===== config.mk =====
export PLATFORM = asap7
export DESIGN_NAME = player_countdown
export DESIGN_NICKNAME = d
export VERILOG_FILES = /design/src/rtl/player_countdown.sv
export SDC_FILE = /design/constraint.sdc
export NUM_CORES = 1
export LEC_CHECK = 0
export BUFFER_PORTS_ARGS = -buffer_cell BUFx2_ASAP7_75t_R
export CORE_ASPECT_RATIO = 2
export CORE_MARGIN = 1
export CORE_UTILIZATION = 50
export CORNER = TC
export DETAILED_ROUTE_END_ITERATION = 10
export GPL_TIMING_DRIVEN = 0
export PLACE_DENSITY_LB_ADDON = 0.2
export SYNTH_ARGS = -nofsm -noshare
export SYNTH_HDL_FRONTEND = slang
export SYNTH_SLANG_ARGS = --single-unit
export TNS_END_PERCENT = 1

===== constraint.sdc =====
# times in ps, capacitances in fF
create_clock -name CLK -period 820 [get_ports CLK]
set_input_delay 82 -clock CLK [delete_from_list [all_inputs] [get_ports CLK]]
set_output_delay 82 -clock CLK [all_outputs]
set_load 3 [all_outputs]

===== src/rtl/player_countdown.sv =====
// Per-player chess clock countdown: BCD MM:SS with sub-second ticks,
// Fischer increment on move completion and a registered time-out flag.
module player_countdown #(
  parameter int INIT_MIN      = 5,
  parameter int INIT_SEC      = 0,
  parameter int INC_SEC       = 0,
  parameter int TICKS_PER_SEC = 10
) (
  input  logic       CLK,
  input  logic       CLR,
  input  logic       ENABLE,
  input  logic       LOAD,
  input  logic       MOVE_DONE,
  output logic [3:0] MIN_TENS,
  output logic [3:0] MIN_ONES,
  output logic [3:0] SEC_TENS,
  output logic [3:0] SEC_ONES,
  output logic       END,
  output logic       LOW
);

  localparam int TW = (TICKS_PER_SEC > 1) ?
                      $clog2(TICKS_PER_SEC) : 1;

  localparam logic [TW-1:0] TICK_MAX =
    TW'(TICKS_PER_SEC - 1);

  localparam logic [3:0] I_MT = 4'(INIT_MIN / 10);
  localparam logic [3:0] I_MO = 4'(INIT_MIN % 10);
  localparam logic [3:0] I_ST = 4'(INIT_SEC / 10);
  localparam logic [3:0] I_SO = 4'(INIT_SEC % 10);
  localparam logic I_END =
    (INIT_MIN == 0) && (INIT_SEC == 0);

  localparam logic [4:0] INC_T = 5'(INC_SEC / 10);
  localparam logic [4:0] INC_O = 5'(INC_SEC % 10);

  logic [3:0]    mt_q, mo_q, st_q, so_q;
  logic [3:0]    mt_d, mo_d, st_d, so_d;
  logic [TW-1:0] tick_q, tick_d;
  logic          end_q, end_d;

  logic [3:0] dec_mt, dec_mo, dec_st, dec_so;
  logic       b0, b1, b2, dec_zero;

  logic [4:0] so_sum, st_sum, mo_sum, mt_sum;
  logic [3:0] inc_mt, inc_mo, inc_st, inc_so;
  logic       c0, c1, c2, sat;

  // One-second BCD decrement with borrow chain.
  always_comb begin
    b0     = (so_q == 4'd0);
    dec_so = b0 ? 4'd9 : so_q - 4'd1;
    b1     = b0 && (st_q == 4'd0);
    dec_st = st_q;
    if (b0)
      dec_st = (st_q == 4'd0) ? 4'd5 : st_q - 4'd1;
    b2     = b1 && (mo_q == 4'd0);
    dec_mo = mo_q;
    if (b1)
      dec_mo = (mo_q == 4'd0) ? 4'd9 : mo_q - 4'd1;
    dec_mt = b2 ? mt_q - 4'd1 : mt_q;
    dec_zero = (dec_mt == 4'd0) && (dec_mo == 4'd0) &&
               (dec_st == 4'd0) && (dec_so == 4'd0);
  end

  // Increment: seconds wrap at 60, minutes saturate at 99.
  always_comb begin
    so_sum = {1'b0, so_q} + INC_O;
    c0     = (so_sum > 5'd9);
    inc_so = c0 ? 4'(so_sum - 5'd10) : so_sum[3:0];
    st_sum = {1'b0, st_q} + INC_T + {4'd0, c0};
    c1     = (st_sum > 5'd5);
    inc_st = c1 ? 4'(st_sum - 5'd6) : st_sum[3:0];
    mo_sum = {1'b0, mo_q} + {4'd0, c1};
    c2     = (mo_sum > 5'd9);
    inc_mo = c2 ? 4'(mo_sum - 5'd10) : mo_sum[3:0];
    mt_sum = {1'b0, mt_q} + {4'd0, c2};
    sat    = (mt_sum > 5'd9);
    inc_mt = mt_sum[3:0];
  end

  always_comb begin
    mt_d   = mt_q;
    mo_d   = mo_q;
    st_d   = st_q;
    so_d   = so_q;
    tick_d = tick_q;
    end_d  = end_q;
    if (LOAD) begin
      mt_d   = I_MT;
      mo_d   = I_MO;
      st_d   = I_ST;
      so_d   = I_SO;
      tick_d = '0;
      end_d  = I_END;
    end else if (end_q) begin
      end_d = 1'b1;
    end else if (MOVE_DONE) begin
      if (sat) begin
        mt_d = 4'd9;
        mo_d = 4'd9;
        st_d = 4'd5;
        so_d = 4'd9;
      end else begin
        mt_d = inc_mt;
        mo_d = inc_mo;
        st_d = inc_st;
        so_d = inc_so;
      end
    end else if (ENABLE) begin
      if (tick_q != TICK_MAX) begin
        tick_d = tick_q + TW'(1);
      end else begin
        tick_d = '0;
        mt_d   = dec_mt;
        mo_d   = dec_mo;
        st_d   = dec_st;
        so_d   = dec_so;
        end_d  = dec_zero;
      end
    end
  end

  always_ff @(posedge CLK or posedge CLR) begin
    if (CLR) begin
      mt_q   <= I_MT;
      mo_q   <= I_MO;
      st_q   <= I_ST;
      so_q   <= I_SO;
      tick_q <= '0;
      end_q  <= I_END;
    end else begin
      mt_q   <= mt_d;
      mo_q   <= mo_d;
      st_q   <= st_d;
      so_q   <= so_d;
      tick_q <= tick_d;
      end_q  <= end_d;
    end
  end

  assign MIN_TENS = mt_q;
  assign MIN_ONES = mo_q;
  assign SEC_TENS = st_q;
  assign SEC_ONES = so_q;
  assign END      = end_q;
  assign LOW      = (mt_q == 4'd0) && (mo_q == 4'd0) &&
                    (st_q == 4'd0) && !end_q;

endmodule


==> metrics.csv, run 1 <==
metric,value,unit
fin_crit_sh,43.9,%
syn_area,29.7,sq um
path_clk_slew,24,ps
crit_path_max_fanout,8,
portBuffers,21,
start_kind,flop,
drive_above_1_share,36.5,%
skew,2.90,ps
synth_area_leaders,"DFFASRHQNx1 27%, AO21x1 6.2%, AND3x1 5.3%",
holdCritStartpoint,LOAD,
status,completed,
io_pins,23,
gp_congestion,0.527,
setup_viol_count_final,0,
min_to,tick_q[3],
setup_ws,460,ps
yosys_warnings,1,
ir_drop,1.54,mV
pre_cts_ws,507,ps
dp_hpwl,497,um
nNetsFinal,288,
rr_startpoint,SEC_ONES[3],
clkSinkCount,21,
clock_latency,54,ps
grt_first_pass_wirelength,1.06,mm
core-area,58.3,sq um
regToRegEndpoint,MIN_ONES[3],
cap_violations,0,
hold_slack,52.2,ps
fin_util,59.9,%
syn-instance-count,237,
synth_largest_area_cell,DFFASRHQNx1,
hold_depth,2,
grt_max_degree,22,
final_area,34.9,sq um
r2r_slack,511,ps
hold_class,in -> reg,
clock_path_buffers,2,
crit_required,738,ps
ys_seq_elements,21,
drt-initial-drc-count,49,
dr.pass1.iters,4,
num_rows,40,
hold_buffers,0,
power.density,2700,nW/um^2
tns,0,ps
dr_total_vias,2411,
grt_pass1_vias,2251,
ant_nets,0,
die_h,12.9,um
hold_viol_final,0,
p_leak,28.1,nW
viasPerCell,6.66,
post-route-min-period,360,ps
endpoint_kind,output port,
rsz0062_at_grt,no,
place_area,34.4,sq um
wl,669,um
gr-usage-m4,1.42,%
use_m2,17.0,%
top_usage_layer,M3,
r2r_cells,8,
overflow,0,
synth_top_area_share,26.8,%
grt_usage,8.58,%
drc,0,
cts-root-buf,BUFx4,
fmax,2.78,GHz
crit_slowest_cell,DFFASRHQNx1,
fillers,340,
area_delta_synth_final,17.7,%
crit_type,reg -> out,
cpPeakStageDelay,87,ps
postCtsSetupBuffers,0,
cts_tree,built,
worstPathCellList,AND5x1 > AND2x2 > AND4x1 > BUFx2,
yosysSeqAreaShare,26.8,%
fp.dieArea,96.0,sq um
grt_use_m3,19.7,%
worst_pin_slew,194,ps
die_w,7.45,um
initial_utilization,50.9,%
crit_family,simple AND/OR/NAND/NOR gates,
yosysUniqueCellTypes,41,
drv_slew,0,
syn_area_per_cell,0.125,sq um
crit_cells,4,
numCtsBuffers,3,
cts_max_level,1,
cp.arrival,278,ps
wl_per_cell,1.85,um
path_buf_inv,1,
slew_headroom,39.3,%
cts-resized-gates,0,
diodes,0,
-- stage by stage --
step / power, mW / std cells
floorplan: 0.0655 / 257
global placement: 0.0722 / 358
detailed placement: 0.0727 / 358
CTS: 0.0947 / 362
global route: 0.0977 / 362
finish: 0.0943 / 362
-- worst max-delay path by stage --
stage	start	endpoint	slack, ps
4_1_cts	MIN_ONES[0]	LOW	461
3_3_place_gp	ENABLE	MIN_ONES[2]	510
2_1_floorplan	SEC_ONES[2]	SEC_ONES[2]	535
3_5_place_dp	ENABLE	MIN_ONES[2]	507
6_report	MIN_ONES[0]	LOW	460
5_1_grt	MIN_ONES[0]	LOW	453
-- logic make-up after synthesis --
kind of cell	share of synthesized area, %
other cells	0.147
flops	26.8
compound gates	29.7
buf+inv	11.8
fa+ha+maj	0.442
xor+xnor	4.86
simple gates	26.2
-- placed cells by master, fill, tap and decap left out, types with 6 or more instances in the layout --
cell type / n
BUFx3: 6
AO221x1: 6
AND4x1: 8
AO21x1: 21
BUFx2: 32
XNOR2x2: 8
AND2x2: 10
INVx1: 26
OR3x1: 6
TIEHIx1: 21
OA21x2: 10
NAND2x1: 13
OA211x2: 6
OAI21x1: 9
BUFx6f: 6
AO32x1: 6
AND3x1: 18
DFFASRHQNx1: 21
OR2x2: 6
-- worst reg2reg max path: cells and delay by family, from the launching register on --
family | cells | stage delay [ps]
DFF | 1 | 61
buffers and inverters | 3 | 83
AOI/OAI and AO/OA | 5 | 147
-- state kept, by name, indices dropped and copies added, names as in the netlist --
signal    flops
MIN_ONES      4
MIN_TENS      4
SEC_ONES      4
SEC_TENS      4
tick_q        4
END           1
-- cell usage after synthesis, drive strengths merged --
cell	n
OA21	10
AND5	5
AND3	19
MAJ	1
OA22	2
AOI22	1
NAND2	13
AO211	1
OA211	6
OAI21	9
AOI21	3
XOR2	1
XNOR2	8
DFFASRHQN	21
OR2	6
OR3	6
AO21	21
NOR2	5
OA31	1
AO32	6
AO22	2
OR4	2
INV	27
AO31	1
AND4	9
OA33	2
BUF	24
OR5	1
AO221	6
OAI22	4
NOR3	3
AND2	10
TIEHI	1
-- where the power goes --
group	internal (mW)	switching, mW
Sequential	0.0228	0.00301
Combinational	0.0212	0.0253
Clock	0.0118	0.0102
-- layout make-up --
type,instances,area [sq um],area share [%]
Clock buffer,4,0.510,1.46
Tap cell,80,2.33,6.68
Buffer,24,2.32,6.64
Tie cell,21,0.919,2.63
Timing Repair Buffer,21,1.53,4.38
Multi-Input combinational cell,164,18.2,52.0
Sequential cell,21,7.96,22.8
Inverter,27,1.20,3.42
-- metal layers --
metal  vias up  routed length [um]
M5           0                  21
M3         150                 376
M6           0                   0
M7           -                   0
M4          26                  51
M1         919                   -
M2        1316                 220
Note: power is estimated with default switching activity, not from simulation.
==> inputs of run 2 (changes only) <==
Clock period 820 ps to 299 ps, I/O delays scaled along.
==> run 2 against run 1 <==
Net effect: combinational power increased to 3.1 times the previous value; sequential cell count unchanged; clock skew decreased by 0.19 ps.
==> metrics.csv, run 2 (synthesis gave the netlist of run 1 again) <==
metric,value,unit,change
crit_required,351,ps,-387 ps
num_rows,40,,unchanged
start_kind,flop,,
final_area,36.2,sq um,+3.7%
gp_congestion,0.527,,unchanged
startpoint,SEC_ONES[1],,
cts_max_level,1,,unchanged
crit_family,simple AND/OR/NAND/NOR gates,,
wl_m2,232,um,+5.5%
drive_above_1_share,39.2,%,+2.7 points
crit_type,reg -> reg,,
fin_crit_sh,99.0,%,
wl_per_cell,1.87,um,+1.4%
grt_max_degree,22,,unchanged
finalNonFillerCells,373,,+3.0%
diodes,0,,unchanged
post-route-min-period,296,ps,
fmax,3.38,GHz,
overflow,0,,unchanged
power.density,7490,nW/um^2,+180%
p_leak,30.1,nW,+7.2%
rsz0062_at_grt,yes,,
grt_usage,8.85,%,+0.28 points
dr.pass1.iters,2,,-2
crit_path_max_fanout,10,,+2
io_pins,23,,unchanged
tns,0,ps,unchanged
dr_wl_m3,395,um,+5.1%
path_clk_slew,25,ps,about the same
final_common_cell,BUFx2,,
cap_violations,0,,unchanged
rr_startpoint,SEC_ONES[1],,
crit_slowest_cell,DFFASRHQNx1,,
clock_path_buffers,2,,unchanged
mostFrequentLayoutCells,"30 x BUFx2, 26 x INVx1, 21 x DFFASRHQNx1, 21 x TIEHIx1, 21 x AO21x1",,
cpPeakStageDelay,66,ps,-21 ps
status,completed,,
grt_pass1_vias,2308,,+2.5%
multi_input_area,18.3,sq um,+0.96%
dp.cells,358,,unchanged
ir_drop,3.83,mV,+150%
viasPerCell,6.83,,+2.5%
clkSinkCount,21,,unchanged
numCtsBuffers,3,,unchanged
nNetsFinal,299,,+3.8%
cts-root-buf,BUFx4,,
die_h,12.9,um,unchanged
cts_tree,built,,
clock_latency,54,ps,about the same
area_delta_synth_final,22.0,%,
wl,699,um,+4.5%
critPathMostFrequentCell,BUFx6f,,
dr_total_vias,2547,,+5.6%
cp.arrival,348,ps,+71 ps
path_buf_inv,2,,+1
initial_utilization,50.9,%,unchanged
place_area,34.4,sq um,unchanged
hold_viol_final,0,,unchanged
fp.dieArea,96.0,sq um,unchanged
hold_class,in -> reg,,
worstPathCellList,BUFx6f > AND4x2 > BUFx6f > AND4x1 > XNOR2x2 > AO32x1 > AO22x2,,
portBuffers,21,,unchanged
slew_headroom,36.6,%,-2.7 points
worst_pin_slew,203,ps,+8.65 ps
drv_slew,0,,unchanged
core-area,58.3,sq um,unchanged
m4_wirelength,48,um,-5.9%
holdCritStartpoint,LOAD,,
drt-initial-drc-count,35,,-29%
dp_hpwl,497,um,unchanged
drc,0,,unchanged
grt_first_pass_wirelength,1.09,mm,+2.9%
ant_nets,0,,unchanged
fillers,324,,-4.7%
die_w,7.45,um,unchanged
skew,2.71,ps,-0.190 ps
setup_viol_count_final,0,,unchanged
regArea,7.96,sq um,unchanged
endpoint_kind,flop,,
## run 2: final timing paths
path	end	cells after the start	slack (ps)
max	MIN_TENS[2]	7	3
min	tick_q[3]	3	16
max reg2reg	MIN_TENS[2]	7	3
min reg2reg	tick_q[3]	2	72
max in group asynchronous	MIN_ONES[2]	2	194
min in group asynchronous	MIN_ONES[1]	2	19
## run 2: metrics by stage
step	hold slack (ps)	utilization [%]	power, mW	setup slack (ps)
after floorplan	51.6	-	0.180	14.0
after global placement	61.2	59.0	0.198	-8.83
after detailed placement	62.2	59.0	0.199	-8.94
after CTS	14.6	61.3	0.270	1.17
after global routing	16.1	62.1	0.280	-1.92
final	15.8	62.1	0.271	2.98
## run 2: per-layer routing
layer	GRT usage [%]	vias to the layer above	part of all wire, %
M7	0	-	0
M6	0	0	0
M5	2.97	0	3.1
M4	1.47	26	6.9
M3	20.7	166	57
M2	17.4	1414	33
M1	-	941	-
## run 2: final cells by class
type	count	share of cell area [%]
multi-input combinational	164	50.6
sequential	21	22.0
timing repair buffer	32	6.89
buffer	24	6.81
tap	80	6.44
inverter	27	3.30
tie	21	2.54
clock buffer	4	1.41
## run 2: repair_timing
item | 4_1_cts | 5_1_grt
gates cloned | 1 | 0
pin swaps | 1 | 3
setup buffers | 5 | 4
endpoints found under the hold margin | 1 | 0
gates resized for setup | 4 | 3
endpoints found under the setup margin | 6 | 11
hold buffers | 1 | 0
## run 2: worst register-to-register path: stages (launching register included)
cell	delay [ps]
DFFASRHQNx1	66
BUFx6f	26
AND4x2	44
BUFx6f	24
AND4x1	40
XNOR2x2	38
AO32x1	30
AO22x2	27
## run 2: power by group
group	internal, mW	switching, mW
clock	0.0322	0.0279
sequential	0.0625	0.00530
combinational	0.0669	0.0765
total	0.162	0.110
==> inputs of run 3 (changes only) <==
Clock period 299 ps to 301 ps, I/O delays scaled along.
==> run 3 against run 2 <==
Net effect: global-route usage about the same; via count decreased by 1.5%; sequential cell count unchanged; sequential power decreased by 1%; total power decreased by 1.0%; cell area decreased by 0.97%; sequential share of layout area increased by 0.21 points.
==> metrics.csv, run 3 (synthesis gave the netlist of run 1 again) <==
metric,value,unit,change
worst_pin_slew,194,ps,-9.30 ps
cap_violations,0,,unchanged
tns,0,ps,unchanged
dp_hpwl,497,um,unchanged
die_w,7.45,um,unchanged
drt-initial-drc-count,46,,+31%
die_h,12.9,um,unchanged
grt_max_degree,22,,unchanged
grt_pass1_vias,2300,,-0.35%
core-area,58.3,sq um,unchanged
wl,694,um,-0.72%
post-route-min-period,300,ps,+3.68 ps
power.density,7490,nW/um^2,about the same
hold_viol_final,0,,unchanged
regToRegEndpoint,MIN_TENS[0],,
dp.cells,358,,unchanged
finalNonFillerCells,371,,-0.54%
crit_cells,8,,+1
initial_utilization,50.9,%,unchanged
p_leak,29.7,nW,-1.5%
path_clk_slew,25,ps,about the same
fmax,3.34,GHz,-1.2%
worstPathCellList,BUFx6f > AO211x2 > AO221x1 > BUFx6f > OAI21x1 > BUFx3 > AO21x1 > AO221x1,,
crit_path_max_fanout,9,,-1
viasPerCell,6.77,,-0.92%
path_buf_inv,3,,+1
ir_drop,3.73,mV,-2.6%
dr_total_vias,2510,,-1.5%
area_delta_synth_final,20.8,%,
endpoint_kind,flop,,
crit_required,339,ps,-13 ps
diodes,0,,unchanged
fin_crit_sh,99.6,%,+0.56 points
start_kind,flop,,
pre_cts_ws,-6.94,ps,+2.00 ps
ant_nets,0,,unchanged
crit_type,reg -> reg,,
cts_max_level,1,,unchanged
nNetsFinal,297,,-0.67%
crit_slowest_cell,DFFASRHQNx1,,
wl_m2,225,um,-3.0%
cts_tree,built,,
status,completed,,
startpoint,SEC_ONES[2],,
slew_headroom,39.5,%,+2.9 points
r2r_slack,1,ps,-2 ps
fp.dieArea,96.0,sq um,unchanged
drv_slew,0,,unchanged
m4_wirelength,54,um,+13%
rr_startpoint,SEC_ONES[2],,
numCtsBuffers,3,,unchanged
skew,2.51,ps,-0.203 ps
overflow,0,,unchanged
wl_per_cell,1.87,um,-0.18%
grt_first_pass_wirelength,1.09,mm,-0.37%
setup_ws,1.30,ps,-1.68 ps
crit_family,compound AO/OA/AOI/OAI gates,,
dr_wl_m3,392,um,-0.76%
grt_usage,8.82,%,-0.029 points
clock_path_buffers,2,,unchanged
final_common_cell,BUFx2,,
clock_latency,54,ps,about the same
num_rows,40,,unchanged
io_pins,23,,unchanged
r2r_cells,8,,+1
cpPeakStageDelay,64,ps,about the same
mostFrequentLayoutCells,"32 x BUFx2, 26 x INVx1, 21 x DFFASRHQNx1, 21 x TIEHIx1, 21 x AO21x1",,
gp_congestion,0.527,,unchanged
cts-root-buf,BUFx4,,
dr.pass1.iters,2,,unchanged
hold_class,in -> reg,,
crit_end,MIN_TENS[0],,
drc,0,,unchanged
clkSinkCount,21,,unchanged
cp.arrival,337,ps,-11 ps
portBuffers,21,,unchanged
setup_viol_count_final,0,,unchanged
rsz0062_at_grt,yes,,
drive_above_1_share,38.5,%,-0.76 points
[run 3: cell types whose count changed in the layout (fill, tap and decap cells not counted)]
cell / before / now
BUFx2: 30 / 32
AND5x1: 3 / 4
AND5x2: 2 / 1
BUFx3: 17 / 13
BUFx6f: 8 / 9
BUFx4f: 1 / 0
[run 3: where the power goes]
part	total (mW)	switching [mW]	internal (mW)
clock network	0.0602	0.0282	0.0320
logic	0.141	0.0753	0.0661
registers	0.0668	0.00478	0.0620
total	0.268	0.108	0.160
[run 3: worst min path at each step]
stage | to | startpoint | cells after the start
6_report | tick_q[3] | LOAD | 3
2_1_floorplan | END | CLR | 1
3_5_place_dp | tick_q[3] | LOAD | 2
4_1_cts | tick_q[3] | LOAD | 3
3_3_place_gp | tick_q[3] | LOAD | 2
5_1_grt | tick_q[3] | LOAD | 3
[run 3: per-stage QoR]
step | util, % | hold WS (ps) | power [mW] | instance area, sq um
final | 61.5 | 15.6 | 0.268 | 35.9
after global placement | 59.0 | 61.4 | 0.197 | 34.4
after CTS | 61.0 | 14.8 | 0.267 | 35.6
after floorplan | - | 51.8 | 0.178 | 30.5
after detailed placement | 59.0 | 62.4 | 0.198 | 34.4
after global routing | 61.5 | 16.3 | 0.277 | 35.9
[run 3: layer usage]
metal | track usage [%] | vias to the layer above | share of wire, %
M7 | 0 | - | 0
M5 | 2.97 | 0 | 3.2
M4 | 1.47 | 30 | 7.8
M6 | 0 | 0 | 0
M3 | 20.6 | 166 | 56
M1 | - | 937 | -
M2 | 17.3 | 1377 | 32
[run 3: final cells by class]
class / instances / area, sq um
timing repair buffer: 30 / 2.30
multi-input combinational: 164 / 18.2
fill: 332 / 22.5
inverter: 27 / 1.20
sequential: 21 / 7.96
tap: 80 / 2.33
clock buffer: 4 / 0.510
buffer: 24 / 2.48
tie: 21 / 0.919
[run 3: tightest hold or removal path: stages]
cell     delay [ps]
BUFx2            13
BUFx2            30
AOI21x1          13
[run 3: timing repair]
action | 4_1_cts | 5_1_grt
endpoints found under the setup margin | 6 | 7
hold buffers | 1 | 0
setup buffers | 5 | 2
gates resized for setup | 3 | 2
endpoints found under the hold margin | 1 | 0
pin swaps | 1 | 4
gates cloned | 1 | 0
